**config.mk**
```make
export PLATFORM = asap7
export DESIGN_NAME = calc_sequencer
export DESIGN_NICKNAME = d
export VERILOG_FILES = /design/src/rtl/calc_sequencer.sv
export SDC_FILE = /design/constraint.sdc
export NUM_CORES = 1
export LEC_CHECK = 0
export BUFFER_PORTS_ARGS = -buffer_cell BUFx2_ASAP7_75t_R
export CAP_MARGIN = 20
export CORE_MARGIN = 3
export CORE_UTILIZATION = 46
export CORNER = TC
export CTS_CLUSTER_DIAMETER = 10
export CTS_CLUSTER_SIZE = 16
export DETAILED_ROUTE_END_ITERATION = 10
export PLACE_DENSITY_LB_ADDON = 0.3
export SYNTH_ARGS = -nofsm -noshare
export SYNTH_HDL_FRONTEND = slang
export SYNTH_SLANG_ARGS = --single-unit
```
**constraint.sdc**
```tcl
# times in ps, capacitances in fF
create_clock -name clock -period 740 [get_ports clock]
set_input_delay 111 -clock clock [delete_from_list [all_inputs] [get_ports clock]]
set_output_delay 111 -clock clock [all_outputs]
set_load 2 [all_outputs]
```
**src/rtl/calc_sequencer.sv**
```systemverilog
// Keystroke sequencer: decimal operand entry, ALU start/done launch, result display.
// Define CALC_SEQ_TIMEOUT_EN to add an EXEC watchdog of TIMEOUT cycles.

module calc_sequencer #(
    parameter int WIDTH      = 16,
    parameter int MAX_DIGITS = 4,
    parameter int TIMEOUT    = 255
) (
    input  logic             clock,
    input  logic             reset,
    input  logic             dig_in,
    input  logic [3:0]       digit,
    input  logic             op_in,
    input  logic [1:0]       op_code,
    input  logic             eq_in,
    input  logic             bksp_in,
    input  logic             clr_in,
    input  logic             alu_done,
    input  logic             alu_err,
    input  logic [WIDTH-1:0] alu_result,
    output logic [WIDTH-1:0] operand_a,
    output logic [WIDTH-1:0] operand_b,
    output logic [1:0]       alu_op,
    output logic             alu_start,
    output logic [WIDTH-1:0] display,
    output logic             busy,
    output logic             error
);

    localparam int CW = $clog2(MAX_DIGITS + 1);
    localparam logic [CW-1:0]    CNT_MAX = CW'(MAX_DIGITS);
    localparam logic [WIDTH-1:0] TEN     = WIDTH'(10);

    if (TIMEOUT < 1) begin : g_timeout_check
        $error("calc_sequencer: TIMEOUT must be at least 1");
    end

    typedef enum logic [2:0] {
        ENTER_A,
        ENTER_B,
        EXEC,
        SHOW,
        ERROR
    } state_t;

    state_t           state, state_nxt;
    logic [WIDTH-1:0] a_q, a_nxt;
    logic [WIDTH-1:0] b_q, b_nxt;
    logic [CW-1:0]    cnt_a_q, cnt_a_nxt;
    logic [CW-1:0]    cnt_b_q, cnt_b_nxt;
    logic [1:0]       op_q, op_nxt;
    logic [1:0]       pend_q, pend_nxt;
    logic             chain_q, chain_nxt;
    logic             start_q, start_nxt;
    logic             launch;
    logic             wd_expired;

    // Keys reduced to one-hot by priority clr > bksp > eq > op > digit
    logic k_clr, k_bksp, k_eq, k_op, k_dig;
    logic dig_ok;
    logic [WIDTH-1:0] digit_w;

    assign k_clr   = clr_in;
    assign k_bksp  = bksp_in & ~clr_in;
    assign k_eq    = eq_in & ~clr_in & ~bksp_in;
    assign k_op    = op_in & ~clr_in & ~bksp_in & ~eq_in;
    assign k_dig   = dig_in & ~clr_in & ~bksp_in & ~eq_in & ~op_in;
    assign dig_ok  = (digit <= 4'd9);
    assign digit_w = WIDTH'(digit);

`ifdef CALC_SEQ_TIMEOUT_EN
    localparam int TW = $clog2(TIMEOUT + 1);
    logic [TW-1:0] wd_q;

    // Zero outside EXEC, so every EXEC entry starts from a fresh count
    always_ff @(posedge clock or posedge reset) begin
        if (reset) begin
            wd_q <= '0;
        end else if (state != EXEC) begin
            wd_q <= '0;
        end else begin
            wd_q <= wd_q + 1'b1;
        end
    end

    assign wd_expired = (wd_q == TW'(TIMEOUT - 1));
`else
    assign wd_expired = 1'b0;
`endif

    always_ff @(posedge clock or posedge reset) begin
        if (reset) begin
            state   <= ENTER_A;
            a_q     <= '0;
            b_q     <= '0;
            cnt_a_q <= '0;
            cnt_b_q <= '0;
            op_q    <= '0;
            pend_q  <= '0;
            chain_q <= 1'b0;
            start_q <= 1'b0;
        end else begin
            state   <= state_nxt;
            a_q     <= a_nxt;
            b_q     <= b_nxt;
            cnt_a_q <= cnt_a_nxt;
            cnt_b_q <= cnt_b_nxt;
            op_q    <= op_nxt;
            pend_q  <= pend_nxt;
            chain_q <= chain_nxt;
            start_q <= start_nxt;
        end
    end

    always_comb begin
        state_nxt = state;
        a_nxt     = a_q;
        b_nxt     = b_q;
        cnt_a_nxt = cnt_a_q;
        cnt_b_nxt = cnt_b_q;
        op_nxt    = op_q;
        pend_nxt  = pend_q;
        chain_nxt = chain_q;
        start_nxt = 1'b0;
        launch    = 1'b0;

        if (k_clr) begin
            state_nxt = ENTER_A;
            a_nxt     = '0;
            b_nxt     = '0;
            cnt_a_nxt = '0;
            cnt_b_nxt = '0;
            op_nxt    = '0;
            pend_nxt  = '0;
            chain_nxt = 1'b0;
        end else begin
            unique case (state)
                ENTER_A: begin
                    unique case (1'b1)
                        k_bksp: begin
                            a_nxt = a_q / TEN;
                            if (cnt_a_q != '0) cnt_a_nxt = cnt_a_q - 1'b1;
                        end
                        k_op: begin
                            op_nxt    = op_code;
                            b_nxt     = '0;
                            cnt_b_nxt = '0;
                            state_nxt = ENTER_B;
                        end
                        k_dig: begin
                            if (dig_ok && cnt_a_q < CNT_MAX) begin
                                a_nxt     = a_q * TEN + digit_w;
                                cnt_a_nxt = cnt_a_q + 1'b1;
                            end
                        end
                        default: ;
                    endcase
                end
                ENTER_B: begin
                    unique case (1'b1)
                        k_bksp: begin
                            b_nxt = b_q / TEN;
                            if (cnt_b_q != '0) cnt_b_nxt = cnt_b_q - 1'b1;
                        end
                        k_eq: begin
                            if (cnt_b_q != '0) launch = 1'b1;
                        end
                        k_op: begin
                            if (cnt_b_q == '0) begin
                                op_nxt = op_code;
                            end else begin
                                chain_nxt = 1'b1;
                                pend_nxt  = op_code;
                                launch    = 1'b1;
                            end
                        end
                        k_dig: begin
                            if (dig_ok && cnt_b_q < CNT_MAX) begin
                                b_nxt     = b_q * TEN + digit_w;
                                cnt_b_nxt = cnt_b_q + 1'b1;
                            end
                        end
                        default: ;
                    endcase
                end
                EXEC: begin
                    if (alu_done) begin
                        if (alu_err) begin
                            state_nxt = ERROR;
                            chain_nxt = 1'b0;
                        end else begin
                            a_nxt     = alu_result;
                            cnt_a_nxt = CNT_MAX;
                            if (chain_q) begin
                                op_nxt    = pend_q;
                                b_nxt     = '0;
                                cnt_b_nxt = '0;
                                chain_nxt = 1'b0;
                                state_nxt = ENTER_B;
                            end else begin
                                state_nxt = SHOW;
                            end
                        end
                    end else if (wd_expired) begin
                        state_nxt = ERROR;
                        chain_nxt = 1'b0;
                    end
                end
                SHOW: begin
                    unique case (1'b1)
                        k_op: begin
                            op_nxt    = op_code;
                            b_nxt     = '0;
                            cnt_b_nxt = '0;
                            state_nxt = ENTER_B;
                        end
                        k_dig: begin
                            if (dig_ok) begin
                                a_nxt     = digit_w;
                                cnt_a_nxt = CW'(1);
                                state_nxt = ENTER_A;
                            end
                        end
                        default: ;
                    endcase
                end
                ERROR: ;
                default: state_nxt = ENTER_A;
            endcase
        end

        if (launch) begin
            start_nxt = 1'b1;
            state_nxt = EXEC;
        end
    end

    assign operand_a = a_q;
    assign operand_b = b_q;
    assign alu_op    = op_q;
    assign alu_start = start_q;
    assign busy      = (state == EXEC);
    assign error     = (state == ERROR);
    assign display   = (state == ERROR) ? '0
                     : (state == ENTER_B && cnt_b_q != '0) ? b_q
                     : a_q;

endmodule

```
**asap7_excerpts/config.mk**
```make
# Excerpt of asap7/config.mk
# A value set with ?= is a default, which the design's own settings replace.
export DONT_USE_CELLS          = *x1p*_ASAP7* *xp*_ASAP7*
export DONT_USE_CELLS          += SDF* ICG*
export MIN_ROUTING_LAYER       ?= M2
export MIN_CLK_ROUTING_LAYER   ?= M4
export MAX_ROUTING_LAYER       ?= M7
```
**asap7_excerpts/tech.lef**
```lef
# Excerpt of asap7/lef/asap7_tech_1x_201209.lef
LAYER M1
  TYPE ROUTING ;
  DIRECTION VERTICAL ;
  PITCH 0.036 ;
  WIDTH 0.018 ;
END M1
LAYER M2
  TYPE ROUTING ;
  DIRECTION HORIZONTAL ;
  WIDTH 0.018 ;
  PITCH 0.045 0.036 ;
END M2
LAYER M3
  TYPE ROUTING ;
  DIRECTION VERTICAL ;
  PITCH 0.036 ;
  WIDTH 0.018 ;
END M3
LAYER M4
  TYPE ROUTING ;
  DIRECTION HORIZONTAL ;
  PITCH 0.048 ;
  WIDTH 0.024 ;
END M4
LAYER M5
  TYPE ROUTING ;
  DIRECTION VERTICAL ;
  PITCH 0.048 ;
  WIDTH 0.024 ;
END M5
LAYER M6
  TYPE ROUTING ;
  DIRECTION HORIZONTAL ;
  PITCH 0.064 ;
  WIDTH 0.032 ;
END M6
LAYER M7
  TYPE ROUTING ;
  DIRECTION VERTICAL ;
  PITCH 0.064 ;
  WIDTH 0.032 ;
  TYPE ROUTING ;
  DIRECTION VERTICAL ;
END M7
# Excerpt of asap7/lef/asap7sc7p5t_28_R_1x_220121a.lef
SITE asap7sc7p5t
  CLASS CORE ;
  SIZE 0.054 BY 0.270 ;
END asap7sc7p5t
```
**asap7_excerpts/setRC.tcl**
```tcl
# Excerpt of asap7/setRC.tcl
# Resistance in kohm and capacitance in fF, per um of wire. Final timing uses extracted values instead.
set_layer_rc -layer M2 -resistance 4.62311E-02 -capacitance 1.84542E-01
set_layer_rc -layer M3 -resistance 3.63251E-02 -capacitance 1.53955E-01
set_layer_rc -layer M4 -resistance 2.03083E-02 -capacitance 1.89434E-01
set_layer_rc -layer M5 -resistance 1.93005E-02 -capacitance 1.71593E-01
set_layer_rc -layer M6 -resistance 1.18619E-02 -capacitance 1.76146E-01
set_layer_rc -layer M7 -resistance 1.25311E-02 -capacitance 1.47030E-01
set_wire_rc -signal -resistance 3.23151E-02 -capacitance 1.73323E-01
set_wire_rc -clock -resistance 5.13971E-02 -capacitance 1.44549E-01
```
**asap7_excerpts/cells.lib**
```liberty
/* Excerpt of the cell library that the flow read, with its values unchanged. It holds, for a
   selection of cell families, the type with the most total area after synthesis of run 1. It also
   covers part of the worst setup path after synthesis of run 1. Delay tables are given for some
   arcs of that path, cut to the rows and columns near its slews and loads. Where several tables fit
   an arc's edges, the slowest sets its delay; tables that set no delay on this path are left out.
   Units and nominal conditions, the same in each file, are given once. Other cells, attributes and
   tables are omitted. */
/* asap7/lib/NLDM/asap7sc7p5t_AO_RVT_TT_nldm_211120.lib.gz */
library (asap7sc7p5t_AO_RVT_TT_nldm_211120) {
  delay_model : table_lookup;
  capacitive_load_unit (1,ff);
  leakage_power_unit : "1pW";
  time_unit : "1ps";
  voltage_unit : "1V";
  nom_temperature : 25;
  nom_voltage : 0.7;
  operating_conditions (PVT_0P7V_25C) {
    process : 1;
    temperature : 25;
    voltage : 0.7;
  }
  lu_table_template (delay_template_7x7_x1) {
    variable_1 : input_net_transition;
    variable_2 : total_output_net_capacitance;
  }
  cell (AO21x1_ASAP7_75t_R) {
    area : 0.08748;
    leakage_power () {
      value : 121.333;
    }
    pin (Y) {
      direction : output;
      function : "(A1 * A2) + (B)";
      max_capacitance : 46.08;
      timing () {
        related_pin : "A1";
        timing_sense : positive_unate;
        timing_type : combinational;
        cell_fall (delay_template_7x7_x1) {
          index_1 ("5, 10, 20");
          index_2 ("1.44, 2.88, 5.76");
          values ( \
            "22.7409, 27.9998, 37.6705", \
            "24.2102, 29.479, 39.152", \
            "27.4572, 32.7291, 42.4191" \
          );
        }
      }
    }
    pin (A1) {
      direction : input;
      capacitance : 0.556025;
    }
    pin (A2) {
      direction : input;
      capacitance : 0.57002;
    }
    pin (B) {
      direction : input;
      capacitance : 0.570737;
    }
  }
}
/* asap7/lib/NLDM/asap7sc7p5t_INVBUF_RVT_TT_nldm_220122.lib.gz */
library (asap7sc7p5t_INVBUF_RVT_TT_nldm_211120) {
  lu_table_template (delay_template_7x7_x1) {
    variable_1 : input_net_transition;
    variable_2 : total_output_net_capacitance;
  }
  cell (INVx1_ASAP7_75t_R) {
    area : 0.04374;
    pin (Y) {
      direction : output;
      function : "!A";
      max_capacitance : 46.08;
      timing () {
        related_pin : "A";
        timing_sense : negative_unate;
        timing_type : combinational;
        cell_fall (delay_template_7x7_x1) {
          index_1 ("5, 10, 20, 40, 80");
          index_2 ("1.44, 2.88");
          values ( \
            "8.39622, 13.0781", \
            "10.1596, 14.8368", \
            "13.3743, 18.4017", \
            "17.8226, 24.5832", \
            "23.7179, 33.1966" \
          );
        }
      }
    }
    pin (A) {
      direction : input;
      capacitance : 0.619928;
    }
  }
}
/* asap7/lib/NLDM/asap7sc7p5t_OA_RVT_TT_nldm_211120.lib.gz */
library (asap7sc7p5t_OA_RVT_TT_nldm_211120) {
  lu_table_template (delay_template_7x7_x1) {
    variable_1 : input_net_transition;
    variable_2 : total_output_net_capacitance;
  }
  cell (OA21x2_ASAP7_75t_R) {
    area : 0.10206;
    pin (Y) {
      direction : output;
      function : "(A1 * B) + (A2 * B)";
      max_capacitance : 92.16;
      timing () {
        related_pin : "B";
        timing_sense : positive_unate;
        timing_type : combinational;
        when : "(A1 * !A2)";
        cell_rise (delay_template_7x7_x1) {
          index_1 ("5, 10, 20, 40");
          index_2 ("1.44, 2.88");
          values ( \
            "21.7928, 25.4705", \
            "22.9436, 26.6196", \
            "25.2324, 28.9025", \
            "29.2952, 33.0099" \
          );
        }
      }
    }
    pin (A1) {
      direction : input;
      capacitance : 0.554684;
    }
    pin (A2) {
      direction : input;
      capacitance : 0.584891;
    }
    pin (B) {
      direction : input;
      capacitance : 0.572654;
    }
  }
}
/* asap7/lib/NLDM/asap7sc7p5t_SEQ_RVT_TT_nldm_220123.lib */
library (asap7sc7p5t_SEQ_RVT_TT_nldm_220123) {
  cell (DFFASRHQNx1_ASAP7_75t_R) {
    area : 0.37908;
    leakage_power () {
      value : 288.555;
    }
    pin (QN) {
      direction : output;
      function : "IQN";
      max_capacitance : 46.08;
    }
    pin (CLK) {
      direction : input;
      capacitance : 0.462899;
    }
    pin (D) {
      direction : input;
      capacitance : 0.561679;
    }
    pin (RESETN) {
      direction : input;
      capacitance : 0.73979;
    }
    pin (SETN) {
      direction : input;
      capacitance : 1.07945;
    }
    ff (IQN,IQNN) {
      clear : "!SETN";
      clocked_on : "CLK";
      next_state : "!D";
      preset : "!RESETN";
    }
  }
}
/* asap7/lib/NLDM/asap7sc7p5t_SIMPLE_RVT_TT_nldm_211120.lib.gz */
library (asap7sc7p5t_SIMPLE_RVT_TT_nldm_211120) {
  lu_table_template (delay_template_7x7_x1) {
    variable_1 : input_net_transition;
    variable_2 : total_output_net_capacitance;
  }
  cell (AND3x1_ASAP7_75t_R) {
    area : 0.08748;
    pin (Y) {
      direction : output;
      function : "(A * B * C)";
      max_capacitance : 46.08;
      timing () {
        related_pin : "A";
        timing_sense : positive_unate;
        timing_type : combinational;
        cell_rise (delay_template_7x7_x1) {
          index_1 ("5, 10, 20");
          index_2 ("0.72, 1.44");
          values ( \
            "21.9032, 25.6856", \
            "23.199, 27.0287", \
            "26.0651, 29.7847" \
          );
        }
      }
    }
    pin (A) {
      direction : input;
      capacitance : 0.589755;
    }
    pin (B) {
      direction : input;
      capacitance : 0.553015;
    }
    pin (C) {
      direction : input;
      capacitance : 0.55229;
    }
  }
  cell (FAx1_ASAP7_75t_R) {
    area : 0.20412;
    pin (CON) {
      direction : output;
      function : "(!A * !B) + (!A * !CI) + (!B * !CI)";
      max_capacitance : 46.08;
      timing () {
        related_pin : "CI";
        timing_sense : negative_unate;
        timing_type : combinational;
        when : "(!A * B)";
        cell_rise (delay_template_7x7_x1) {
          index_1 ("5, 10, 20, 40");
          index_2 ("0.72, 1.44, 2.88");
          values ( \
            "18.5292, 24.3588, 35.7799", \
            "20.0723, 25.8776, 37.3081", \
            "23.0903, 28.9828, 40.3977", \
            "29.4827, 35.5839, 47.0042" \
          );
        }
      }
    }
    pin (SN) {
      direction : output;
      function : "(A * B * !CI) + (A * !B * CI) + (!A * B * CI) + (!A * !B * !CI)";
      max_capacitance : 46.08;
    }
    pin (A) {
      direction : input;
      capacitance : 1.82696;
    }
    pin (B) {
      direction : input;
      capacitance : 1.99671;
    }
    pin (CI) {
      direction : input;
      capacitance : 1.49446;
    }
  }
  cell (OR2x2_ASAP7_75t_R) {
    area : 0.08748;
    pin (Y) {
      direction : output;
      function : "(A) + (B)";
      max_capacitance : 92.16;
      timing () {
        related_pin : "B";
        timing_sense : positive_unate;
        timing_type : combinational;
        cell_rise (delay_template_7x7_x1) {
          index_1 ("5, 10, 20, 40");
          index_2 ("1.44, 2.88");
          values ( \
            "17.883, 21.28", \
            "19.582, 23.0386", \
            "22.9323, 26.2979", \
            "28.5069, 31.9444" \
          );
        }
      }
    }
    pin (A) {
      direction : input;
      capacitance : 0.506717;
    }
    pin (B) {
      direction : input;
      capacitance : 0.520764;
    }
  }
  cell (XNOR2x2_ASAP7_75t_R) {
    area : 0.16038;
    leakage_power () {
      value : 236.537;
    }
    pin (Y) {
      direction : output;
      function : "(A * B) + (!A * !B)";
      max_capacitance : 92.16;
      timing () {
        related_pin : "A";
        timing_sense : negative_unate;
        timing_type : combinational;
        when : "!B";
        cell_rise (delay_template_7x7_x1) {
          index_1 ("20, 40, 80");
          index_2 ("1.44, 2.88, 5.76");
          values ( \
            "32.8098, 36.1155, 42.1273", \
            "36.9053, 40.2208, 46.2383", \
            "42.6232, 45.9272, 51.9456" \
          );
        }
      }
    }
    pin (A) {
      direction : input;
      capacitance : 0.972655;
    }
    pin (B) {
      direction : input;
      capacitance : 0.940348;
    }
  }
}
```
* Cells and area after synthesis of run 1, for the excerpt's cell types
** Cells by type
- DFFASRHQNx1 :: count 47, area of all instances 17.817 um^2
- XNOR2x2 :: count 66, area of all instances 10.585 um^2
- AO21x1 :: count 89, area of all instances 7.786 um^2
- OA21x2 :: count 65, area of all instances 6.634 um^2
- AND3x1 :: count 57, area of all instances 4.986 um^2
- INVx1 :: count 79, area of all instances 3.455 um^2
- FAx1 :: count 11, area of all instances 2.245 um^2
- OR2x2 :: count 25, area of all instances 2.187 um^2
- types not in the excerpt (47) :: count 694, area of all instances 76.632 um^2
- all cells :: count 1133, area of all instances 132.328 um^2

* Cell delays on the worst setup path before layout of run 1
OpenSTA, ideal clock, no wires.
** Start of the path
- Path kind :: flip-flop to flip-flop
- Launch clock arrival :: 0.0 ps
** Arcs
- DFFASRHQNx1 :: arc CLK -> QN, edge in and out rise -> fall, input transition 0.0 ps, load capacitance 6.50 fF, arc delay 81.7 ps, output arrival 81.7 ps
- XNOR2x2 :: arc A -> Y, edge in and out fall -> rise, input transition 61.0 ps, load capacitance 1.46 fF, arc delay 40.0 ps, output arrival 121.6 ps
- OR2x2 :: arc B -> Y, edge in and out rise -> rise, input transition 13.8 ps, load capacitance 0.62 fF, arc delay 18.9 ps, output arrival 140.5 ps
- INVx1 :: arc A -> Y, edge in and out rise -> fall, input transition 7.7 ps, load capacitance 1.49 fF, arc delay 9.5 ps, output arrival 150.1 ps
- FAx1 :: arc CI -> CON, edge in and out fall -> rise, input transition 12.2 ps, load capacitance 0.62 fF, arc delay 19.9 ps, output arrival 170.0 ps
- INVx1 :: arc A -> Y, edge in and out rise -> fall, input transition 35.2 ps, load capacitance 1.49 fF, arc delay 17.0 ps, output arrival 187.0 ps
- FAx1 :: arc CI -> CON, edge in and out fall -> rise, input transition 18.5 ps, load capacitance 2.65 fF, arc delay 38.1 ps, output arrival 225.1 ps
- OA22x2 :: arc A2 -> Y, edge in and out rise -> rise, input transition 65.2 ps, load capacitance 0.55 fF, arc delay 34.3 ps, output arrival 259.3 ps
- OA21x2 :: arc A1 -> Y, edge in and out rise -> rise, input transition 9.9 ps, load capacitance 2.97 fF, arc delay 26.4 ps, output arrival 285.7 ps
- NOR2x1 :: arc B -> Y, edge in and out rise -> fall, input transition 18.7 ps, load capacitance 1.42 fF, arc delay 14.3 ps, output arrival 300.0 ps
- AO32x1 :: arc A3 -> Y, edge in and out fall -> fall, input transition 16.6 ps, load capacitance 0.57 fF, arc delay 32.3 ps, output arrival 332.4 ps
- AO21x1 :: arc B -> Y, edge in and out fall -> fall, input transition 11.0 ps, load capacitance 2.00 fF, arc delay 27.4 ps, output arrival 359.8 ps
- AO32x1 :: arc B1 -> Y, edge in and out fall -> fall, input transition 18.2 ps, load capacitance 0.55 fF, arc delay 31.1 ps, output arrival 390.9 ps
- AO21x1 :: arc A1 -> Y, edge in and out fall -> fall, input transition 10.9 ps, load capacitance 2.58 fF, arc delay 28.7 ps, output arrival 419.6 ps
- FAx1 :: arc CI -> SN, edge in and out fall -> fall, input transition 21.8 ps, load capacitance 1.59 fF, arc delay 58.2 ps, output arrival 477.7 ps
- INVx1 :: arc A -> Y, edge in and out fall -> rise, input transition 42.9 ps, load capacitance 0.59 fF, arc delay 15.1 ps, output arrival 492.9 ps
- AND3x1 :: arc A -> Y, edge in and out rise -> rise, input transition 16.8 ps, load capacitance 1.32 fF, arc delay 28.3 ps, output arrival 521.2 ps
- AND2x2 :: arc A -> Y, edge in and out rise -> rise, input transition 18.0 ps, load capacitance 0.97 fF, arc delay 21.5 ps, output arrival 542.7 ps
- XNOR2x2 :: arc A -> Y, edge in and out rise -> fall, input transition 9.9 ps, load capacitance 0.84 fF, arc delay 33.9 ps, output arrival 576.6 ps
- XNOR2x2 :: arc B -> Y, edge in and out fall -> rise, input transition 10.0 ps, load capacitance 0.48 fF, arc delay 27.6 ps, output arrival 604.1 ps
- AO221x1 :: arc B2 -> Y, edge in and out rise -> rise, input transition 8.5 ps, load capacitance 0.57 fF, arc delay 23.0 ps, output arrival 627.1 ps
- OA21x2 :: arc B -> Y, edge in and out rise -> rise, input transition 12.5 ps, load capacitance 0.56 fF, arc delay 21.3 ps, output arrival 648.4 ps
** At the end point
- Arrival time :: 648.4 ps
- Required time :: 721.2 ps
- Path slack :: 72.8 ps

==> results of run 1 <==
==> flip-flops by register name, indices dropped and copies added, names as in the netlist <==
register,cells
alu_start,1
alu_op,2
pend_q,2
operand_a,16
cnt_a_q,3
state,3
chain_q,1
operand_b,16
cnt_b_q,3
==> per-stage QoR <==
step	utilization (%)	power, mW	hold slack [ps]	instance area [um^2]	cells
CTS	50.0	1.12	56.6	139	1326
global route	50.0	1.17	58.8	139	1326
floorplan	-	0.982	56.0	134	1179
global placement	49.8	1.07	58.1	138	1318
finish	50.0	1.12	56.2	139	1326
detailed placement	49.8	1.08	58.3	138	1318
==> power by group through the flow <==
stage / sequential, mW / combinational (mW) / clock (mW)
6_report: 0.108 / 0.972 / 0.0447
3_5_place_dp: 0.109 / 0.967 / 0
5_1_grt: 0.109 / 1.02 / 0.0471
4_1_cts: 0.107 / 0.969 / 0.0447
2_1_floorplan: 0.100 / 0.882 / 0
3_3_place_gp: 0.109 / 0.960 / 0
==> cells in the mapped netlist, types with 6 or more instances <==
library cell and n:
AND2x2 56, AND3x1 57, AND4x1 26, AO21x1 89, AO221x1 29, AO22x1 17, AO31x2 6, AO32x1 29
AOI21x1 20, AOI221x1 6, AOI22x1 7, BUFx2 65, BUFx3 21, BUFx4f 10, BUFx6f 7, DFFASRHQNx1 47
FAx1 11, INVx1 79, MAJx2 6, NAND2x1 65, NOR2x1 69, OA211x2 41, OA21x2 65, OA22x2 7
OA31x2 7, OAI21x1 38, OAI22x1 7, OR2x2 25, OR3x1 57, OR4x1 21, OR5x1 6, XNOR2x2 66
XOR2x2 22
==> cell type report <==
cell class              count  area (um^2)
clock buffers               5        0.510
clock inverters             3        0.292
fillers                  1518          139
inverters                  83         3.72
multi-input cells         899          102
flip-flops and latches     47         17.8
well taps                 122         3.56
tie cells                  47         2.06
repair buffers            120         9.35
==> worst max path at each step <==
stage / from / endpoint / slack (ps)
after floorplan: operand_a[1] / operand_a[15] / 73
after detailed placement: operand_a[0] / operand_a[15] / 56
after CTS: operand_a[0] / operand_a[15] / 50
after global routing: operand_a[0] / operand_a[15] / 21
after global placement: operand_a[0] / operand_a[15] / 61
final: operand_a[0] / operand_a[15] / 50
==> routing by layer <==
layer	vias to the layer above	wire [um]	global-route usage, %
M4	44	425	2.41
M6	0	0	0
M3	849	1620	14.1
M1	4205	-	-
M7	-	0	0
M5	2	61	0.891
M2	6482	1390	19.2
==> logic make-up after synthesis <==
family	share of synthesized area [%]
AO/OA/AOI/OAI	36.0
flip-flops	13.5
XOR/XNOR	10.7
other	0.0331
AND/OR/NAND/NOR	28.1
buffers and inverters	9.42
adder cells (fa/ha/maj)	2.29
==> run summary, run 1 <==
Run status: finished clean
Initial Utilization: 47.5%
Detailed router's first-iteration violation count: 306
Arrival time at the worst endpoint: 734 ps
Clock tree sinks: 47
Most used flip-flop cell after synthesis: DFFASRHQNx1
Reg-to-Reg Start: operand_a[0]
Slew HR: 24.5%
Share of post-route cells with drive strength above 1: 38.4%
WP data required: 784 ps
Max stage delay on crit path: 80 ps
CP Max Fanout: 5
Sw frac: 49.6%
Top cells by area, synth: DFFASRHQNx1, XNOR2x2, AO21x1
Max Slew Vio Count: 0
First-pass GRT wire length: 5.35 mm
Worst path cell trace: OR2x2 > OR2x2 > INVx1 > FAx1 > INVx1 > FAx1 > OA22x2 > OA21x2 > NOR2x1 > AO32x1 > AO21x1 > AO32x1 > AO21x1 > FAx1 > INVx1 > AND3x1 > AND2x2 > XNOR2x2 > XNOR2x2 > AO221x1 > OA21x2
TritonCTS Buffers: 5
Startpoint Class: flop
CTS max path bufs: 2
Ys async rst share: 100%
Grt total ovfl: 0
DIE WIDTH: 23.0 um
Tot GR Track Use: 7.55%
Crit. End Element: flop
Leak: 128 nW
Final WL: 3.50 mm
Worst R2R End: operand_a[15]
Hold path depth: 1
Worst Skew: 4.79 ps
Post-DP HPWL: 2.63 mm
Dpl ws: 55.7 ps
Final WS setup: 50.3 ps
Hold Crit Class: flop to flop
IO buf count: 83
Gpl congestion: 0.577
Worst-Skew Late Latency: 62 ps
Vias in the first global route: 9623
DIE AREA: 527 um^2
Core Rows: 61
Clock power share: 4.0%
# resized after CTS: 0
Fin crit period: 690 ps
Most common cell after layout, fill and taps aside: AO21x1
Yosys Warn Count: 1
Drt via density: 8.73
Drt wl/cell: 2.64 um
Nets@finish: 1245
Root Buffer: BUFx4
Synth area leader: DFFASRHQNx1
Crit path depth: 21
Final setup vio count: 0
Family with the most delay on the worst path: compound AO/OA/AOI/OAI gates
Sequential share of power: 9.6%
Combinational Power Share: 86.4%
Setup bufs post-CTS: 0
CP max stage cell: DFFASRHQNx1
Buf/Inv on CP: 3
Register bit total from synthesis: 47
Fin crit share: 93.2%
RSZ-0062 raised after global routing: no
Achievable Freq: 1450 MHz
IO Pins: 84
Tightest Pin Transition: 242 ps
Post-synthesis cell type count: 55
Hold_sp: alu_op[0]
Int Pwr: 0.567 mW
Worst Hold Path EP: alu_op[0]
Worst r2r path cells: 21
H-tree Lvls: 2
CORE AREA: 278 um^2
CTS Hold Bufs: 0
Classification of the worst setup path: flop to flop
Die H: 23.0 um
Inserted Diodes: 0
CTS clk-pin slew, worst paths: 32 ps
Share of the synthesized area in the top cell type: 13.5%
Setup TNS: 0 ps
Post-synthesis sequential area ratio: 13.5%
Maximum Capacitance Violations: 0
Area grow syn2layout: 5.27%
Final ANT Viol Nets: 0
Cell area after synthesis: 132 um^2
CTS tree: done
PwrDens: 8070 nW/um^2
Most frequent cells in the layout: AO21x1, BUFx2, INVx1, NOR2x1, XNOR2x2
DRT Pass-1 Iters: 4
Max VDD drop: 0.00297 V
Cells after Synth: 1133
Final hold vios: 0
Largest net degree at the start of global routing: 48
DR vias: 11600
Net Switching: 0.558 mW
Syn Area/Cell: 0.117 um^2
Flop-to-flop setup slack: 50 ps
# DRC: 0
Note: power is estimated with default switching activity, not from simulation.
==> inputs of run 2 (changes only) <==
--- a/config.mk
+++ b/config.mk
@@ -7,13 +7,13 @@
 export LEC_CHECK = 0
 export BUFFER_PORTS_ARGS = -buffer_cell BUFx2_ASAP7_75t_R
 export CAP_MARGIN = 20
-export CORE_MARGIN = 3
+export CORE_MARGIN = 1.2
 export CORE_UTILIZATION = 46
 export CORNER = TC
 export CTS_CLUSTER_DIAMETER = 10
 export CTS_CLUSTER_SIZE = 16
 export DETAILED_ROUTE_END_ITERATION = 10
-export PLACE_DENSITY_LB_ADDON = 0.3
+export PLACE_DENSITY_LB_ADDON = 0.05
 export SYNTH_ARGS = -nofsm -noshare
 export SYNTH_HDL_FRONTEND = slang
 export SYNTH_SLANG_ARGS = --single-unit
==> run summary, run 2 (same netlist as run 1, synthesis figures left out) <==
Run status: finished clean
Fin crit period: 693 ps (+3.67 ps)
WP data required: 785 ps (about the same)
Hold_sp: alu_op[1]
Final WS setup: 46.6 ps (-3.67 ps)
Root Buffer: BUFx4
DR vias: 11400 (-1.7%)
Max Slew Vio Count: 0 (unchanged)
WL M3: 1.64 mm (+1.4%)
Inst Count DP: 1319 (+0.076%)
Hold Crit Class: flop to flop
Sw frac: 49.2% (-0.40 points)
Worst R2R End: operand_a[15]
Nets@finish: 1244 (-0.080%)
CTS max path bufs: 2 (unchanged)
# resized after CTS: 0 (unchanged)
CORE AREA: 283 um^2 (+1.6%)
Arrival time at the worst endpoint: 738 ps (+4 ps)
DIE AREA: 375 um^2 (-29%)
Worst r2r path cells: 20 (-4.8%)
DIE WIDTH: 19.4 um (-16%)
Setup bufs post-CTS: 0 (unchanged)
CP Max Fanout: 4 (-1)
CTS clk-pin slew, worst paths: 31 ps (-2 ps)
Gpl congestion: 0.558 (-3.2%)
Int Pwr: 0.570 mW (+0.55%)
Drt via density: 8.58 (-1.7%)
Worst Skew: 4.98 ps (+0.188 ps)
Inserted Diodes: 0 (unchanged)
Leak: 128 nW (about the same)
DRT Pass-1 Iters: 4 (unchanged)
Die H: 19.4 um (-16%)
Core Rows: 62 (+1.6%)
Worst-Skew Late Latency: 62 ps (about the same)
# DRC: 0 (unchanged)
Buf/Inv on CP: 3 (unchanged)
Sequential share of power: 9.9% (+0.3 points)
Final hold vios: 0 (unchanged)
H-tree Lvls: 2 (unchanged)
Classification of the worst setup path: flop to flop
Post-DP Area: 138 um^2 (about the same)
Final setup vio count: 0 (unchanged)
First-pass GRT wire length: 5.32 mm (-0.39%)
TritonCTS Buffers: 5 (unchanged)
Post-DP HPWL: 2.54 mm (-3.2%)
Achievable Freq: 1440 MHz (-0.53%)
CP max stage cell: DFFASRHQNx1
IO buf count: 83 (unchanged)
Net Switching: 0.552 mW (-1.1%)
Largest net degree at the start of global routing: 48 (unchanged)
Tot GR Track Use: 10.9% (+3.4 points)
CTS tree: done
Worst Hold Path EP: alu_op[1]
Family with the most delay on the worst path: compound AO/OA/AOI/OAI gates
Detailed router's first-iteration violation count: 335 (+9.5%)
Tot Pwr: 1.12 mW (-0.24%)
Clock power share: 4.1% (about the same)
Clock tree sinks: 47 (unchanged)
Startpoint Class: flop
RSZ-0062 raised after global routing: no
Max stage delay on crit path: 76 ps (-4 ps)
Flop-to-flop setup slack: 47 ps (-4 ps)
Share of post-route cells with drive strength above 1: 38.3% (-0.10 points)
Finished Layout Cells: 1326 (unchanged)
Crit. End Element: flop
Combinational Power Share: 86.0% (-0.4 points)
Max VDD drop: 0.00351 V (+18%)
Most common cell after layout, fill and taps aside: AO21x1
Worst path cell trace: BUFx3 > XOR2x2 > FAx1 > INVx1 > FAx1 > OA22x2 > OA21x2 > NOR2x1 > AO32x1 > AO21x1 > AO32x1 > AO21x1 > FAx1 > INVx1 > AND3x1 > AND2x2 > XNOR2x2 > XNOR2x2 > AO221x1 > OA21x2
IO Pins: 84 (unchanged)
CTS Hold Bufs: 0 (unchanged)
Dpl ws: 53.3 ps (-2.42 ps)
M4 wire length: 330 um (-22%)
Wl on M2: 1.43 mm (+3.0%)
Maximum Capacitance Violations: 0 (unchanged)
Final WL: 3.44 mm (-1.7%)
Fillcell total: 1621 (+6.8%)
Setup TNS: 0 ps (unchanged)
Drt wl/cell: 2.59 um (-1.7%)
Initial Utilization: 46.8% (-0.77 points)
Hold path depth: 1 (unchanged)
Most frequent cells in the layout: AO21x1, BUFx2, INVx1, NOR2x1, XNOR2x2
Final ANT Viol Nets: 0 (unchanged)
Slew HR: 20.6% (-3.9 points)
PwrDens: 8060 nW/um^2 (-0.23%)
Fin area: 139 um^2 (about the same)
Vias in the first global route: 9913 (+3.0%)
Tightest Pin Transition: 254 ps (+12.5 ps)
Grt total ovfl: 0 (unchanged)
Fin crit share: 93.7% (+0.50 points)
Area grow syn2layout: 5.26% (about the same)
Crit path top cell by count: FAx1
Reg-to-Reg Start: operand_a[2]
==> run 2: cell type report <==
class,instances,area [um^2],area share (%)
Timing Repair Buffer,119,9.26,6.65
Inverter,83,3.72,2.67
Clock inverter,1,0.102,0.0733
Tap cell,124,3.62,2.60
Multi-Input combinational cell,899,102,73.2
Tie cell,47,2.06,1.48
Sequential cell,47,17.8,12.8
Clock buffer,6,0.714,0.513
==> run 2: layer usage <==
| metal | share of wire [%] | vias to the layer above | GRT usage, % |
|---|---|---|---|
| M2 | 42 | 6465 | 28.4 |
| M1 | - | 4202 | - |
| M7 | 0 | - | 0 |
| M3 | 48 | 678 | 21.4 |
| M4 | 9.6 | 36 | 2.24 |
| M6 | 0 | 0 | 0 |
| M5 | 1.0 | 0 | 1.01 |
==> run 2: how the worst max path moves through the flow <==
stage                          to  slack [ps]  cells after the start          start
floorplan           operand_a[15]          73                     21   operand_a[1]
finish              operand_a[15]          47                     20   operand_a[2]
global route        operand_a[15]          21                     20   operand_a[2]
detailed placement  operand_a[15]          53                     20   operand_a[2]
CTS                 operand_a[15]          48                     20   operand_a[2]
global placement     operand_a[0]          56                     16  operand_a[10]
==> run 2: power by group through the flow <==
stage                     combinational (mW)  clock [mW]  sequential, mW
after global placement                 0.962           0           0.113
final                                  0.965      0.0464           0.111
after CTS                              0.964      0.0470           0.111
after detailed placement               0.962           0           0.113
after floorplan                        0.882           0           0.100
after global routing                    1.01      0.0490           0.113
==> run 2: per-stage QoR <==
| step | hold WS, ps | util (%) |
|---|---|---|
| after floorplan | 56.0 | - |
| after global placement | 58.0 | 48.9 |
| after detailed placement | 58.3 | 48.9 |
| after CTS | 56.8 | 49.2 |
| after global routing | 57.7 | 49.2 |
| final | 56.2 | 49.2 |
==> inputs of run 3 (changes only) <==
--- a/config.mk
+++ b/config.mk
@@ -7,6 +7,7 @@
 export LEC_CHECK = 0
 export BUFFER_PORTS_ARGS = -buffer_cell BUFx2_ASAP7_75t_R
 export CAP_MARGIN = 20
+export CORE_ASPECT_RATIO = 0.9
 export CORE_MARGIN = 1.2
 export CORE_UTILIZATION = 46
 export CORNER = TC
==> run summary, run 3 (same netlist as run 1, synthesis figures left out) <==
Most frequent cells in the layout: AO21x1, BUFx2, INVx1, NOR2x1, XNOR2x2
Nets@finish: 1245 (+0.080%)
Final ANT Viol Nets: 0 (unchanged)
CORE AREA: 284 um^2 (+0.33%)
Drt via density: 8.62 (+0.44%)
Flop-to-flop setup slack: 46 ps (about the same)
CTS Hold Bufs: 0 (unchanged)
Post-DP HPWL: 2.62 mm (+3.1%)
Startpoint Class: flop
Die H: 18.5 um (-4.5%)
# resized after CTS: 0 (unchanged)
Setup TNS: 0 ps (unchanged)
CTS max path bufs: 2 (unchanged)
Initial Utilization: 46.6% (-0.15 points)
PwrDens: 8150 nW/um^2 (+1.1%)
CTS clk-pin slew, worst paths: 29 ps (-2 ps)
Final setup vio count: 0 (unchanged)
Post-DP Area: 139 um^2 (about the same)
Worst Hold Path EP: alu_op[1]
Hold Crit Class: flop to flop
TritonCTS Buffers: 5 (unchanged)
Final core utilization: 49.1% (-0.13 points)
Final WL: 3.51 mm (+2.2%)
Area grow syn2layout: 5.32% (about the same)
CP Max Fanout: 22 (+18)
DIE WIDTH: 20.3 um (+4.7%)
Max Slew Vio Count: 0 (unchanged)
Root Buffer: BUFx4
Grt total ovfl: 0 (unchanged)
Share of post-route cells with drive strength above 1: 38.3% (+0.051 points)
Vias in the first global route: 9753 (-1.6%)
Largest net degree at the start of global routing: 48 (unchanged)
Worst Skew: 4.76 ps (-0.219 ps)
Hold path depth: 1 (unchanged)
Arrival time at the worst endpoint: 749 ps (+11 ps)
DR vias: 11400 (+0.062%)
H-tree Lvls: 2 (unchanged)
Maximum Capacitance Violations: 0 (unchanged)
Inserted Diodes: 0 (unchanged)
Slew HR: 27.9% (+7.3 points)
Inst Count DP: 1314 (-0.38%)
Final WS setup: 45.9 ps (-0.731 ps)
RSZ-0062 raised after global routing: no
Max VDD drop: 0.00332 V (-5.5%)
Fin crit share: 93.8% (+0.099 points)
Drt wl/cell: 2.66 um (+2.5%)
Core Rows: 59 (-4.8%)
CP max stage cell: DFFASRHQNx1
Crit. End Element: flop
# DRC: 0 (unchanged)
CTS tree: done
IO Pins: 84 (unchanged)
Worst path cell trace: BUFx6f > AND2x2 > OA211x2 > OR4x1 > OA21x2 > AND2x2 > AO32x2 > OR3x1 > AO32x1 > OR4x1 > AND2x2 > OR3x1 > AO22x1 > AND4x1 > OR3x1 > AO221x1
IO buf count: 83 (unchanged)
First-pass GRT wire length: 5.39 mm (+1.3%)
Worst R2R End: operand_a[0]
Most common cell after layout, fill and taps aside: AO21x1
Tot GR Track Use: 11.0% (+0.081 points)
Finished Layout Cells: 1321 (-0.38%)
Tightest Pin Transition: 231 ps (-23.3 ps)
DIE AREA: 375 um^2 (about the same)
Fin crit period: 694 ps (+0.731 ps)
Setup bufs post-CTS: 0 (unchanged)
Worst r2r path cells: 16 (-20%)
Reg-to-Reg Start: operand_a[11]
Leak: 128 nW (+0.47%)
Max stage delay on crit path: 75 ps (about the same)
Fin area: 139 um^2 (about the same)
WP data required: 795 ps (+10 ps)
Hold_sp: alu_op[1]
Clock tree sinks: 47 (unchanged)
Final hold vios: 0 (unchanged)
DRT Pass-1 Iters: 4 (unchanged)
Classification of the worst setup path: flop to flop
Run status: finished clean
Worst-Skew Late Latency: 61 ps (about the same)
Dpl ws: 54.5 ps (+1.19 ps)
Detailed router's first-iteration violation count: 349 (+4.2%)
Gpl congestion: 0.568 (+1.8%)
Achievable Freq: 1440 MHz (-0.11%)
[run 3: cell count changes in the layout (fill, tap and decap cells not counted), sizes merged]
| cell | delta |
|---|---|
| BUF | +1 |
[run 3: power by group]
part | total (mW) | internal [mW] | switching (mW)
Clock | 0.0453 | 0.0189 | 0.0264
Sequential | 0.109 | 0.0810 | 0.0281
Combinational | 0.981 | 0.473 | 0.508
Total | 1.14 | 0.573 | 0.562
[run 3: area by class of cell]
type	instances	area (um^2)
Clock buffer	6	0.714
Clock inverter	1	0.102
Fill cell	1597	145
Inverter	83	3.72
Multi-Input combinational cell	899	102
Sequential cell	47	17.8
Tap cell	118	3.44
Tie cell	47	2.06
Timing Repair Buffer	120	9.52
[run 3: worst max-delay path by stage]
stage	start	endpoint	slack (ps)	depth (start not counted)
finish	operand_a[11]	operand_a[0]	46	16
global route	operand_a[0]	operand_a[15]	22	21
CTS	operand_a[0]	operand_a[15]	50	21
detailed placement	operand_a[0]	operand_a[15]	55	21
global placement	operand_a[13]	operand_a[1]	58	15
floorplan	operand_a[1]	operand_a[15]	73	21
[run 3: metal layers]
layer	up-vias	part of all wire, %	GRT usage [%]	wire, um
M1	4204	-	-	-
M2	6462	45	30.6	1580
M3	668	45	20.1	1590
M4	54	8.4	1.93	295
M5	0	1.1	1.03	40
M6	0	0	0	0
M7	-	0	0	0
[run 3: worst max-delay path, delay by kind of cell, from the launching register on]
kind                   cells  cell delay (ps)
and+or+nand+nor            9              339
AOI/OAI and AO/OA          6              223
DFF                        1               75
buffers and inverters      1               33
[run 3: through the flow]
step           hold WS (ps)  power (mW)
2_1_floorplan          56.0       0.982
3_3_place_gp           58.2        1.09
3_5_place_dp           59.2        1.09
4_1_cts                58.0        1.13
5_1_grt                59.3        1.19
6_report               57.9        1.14
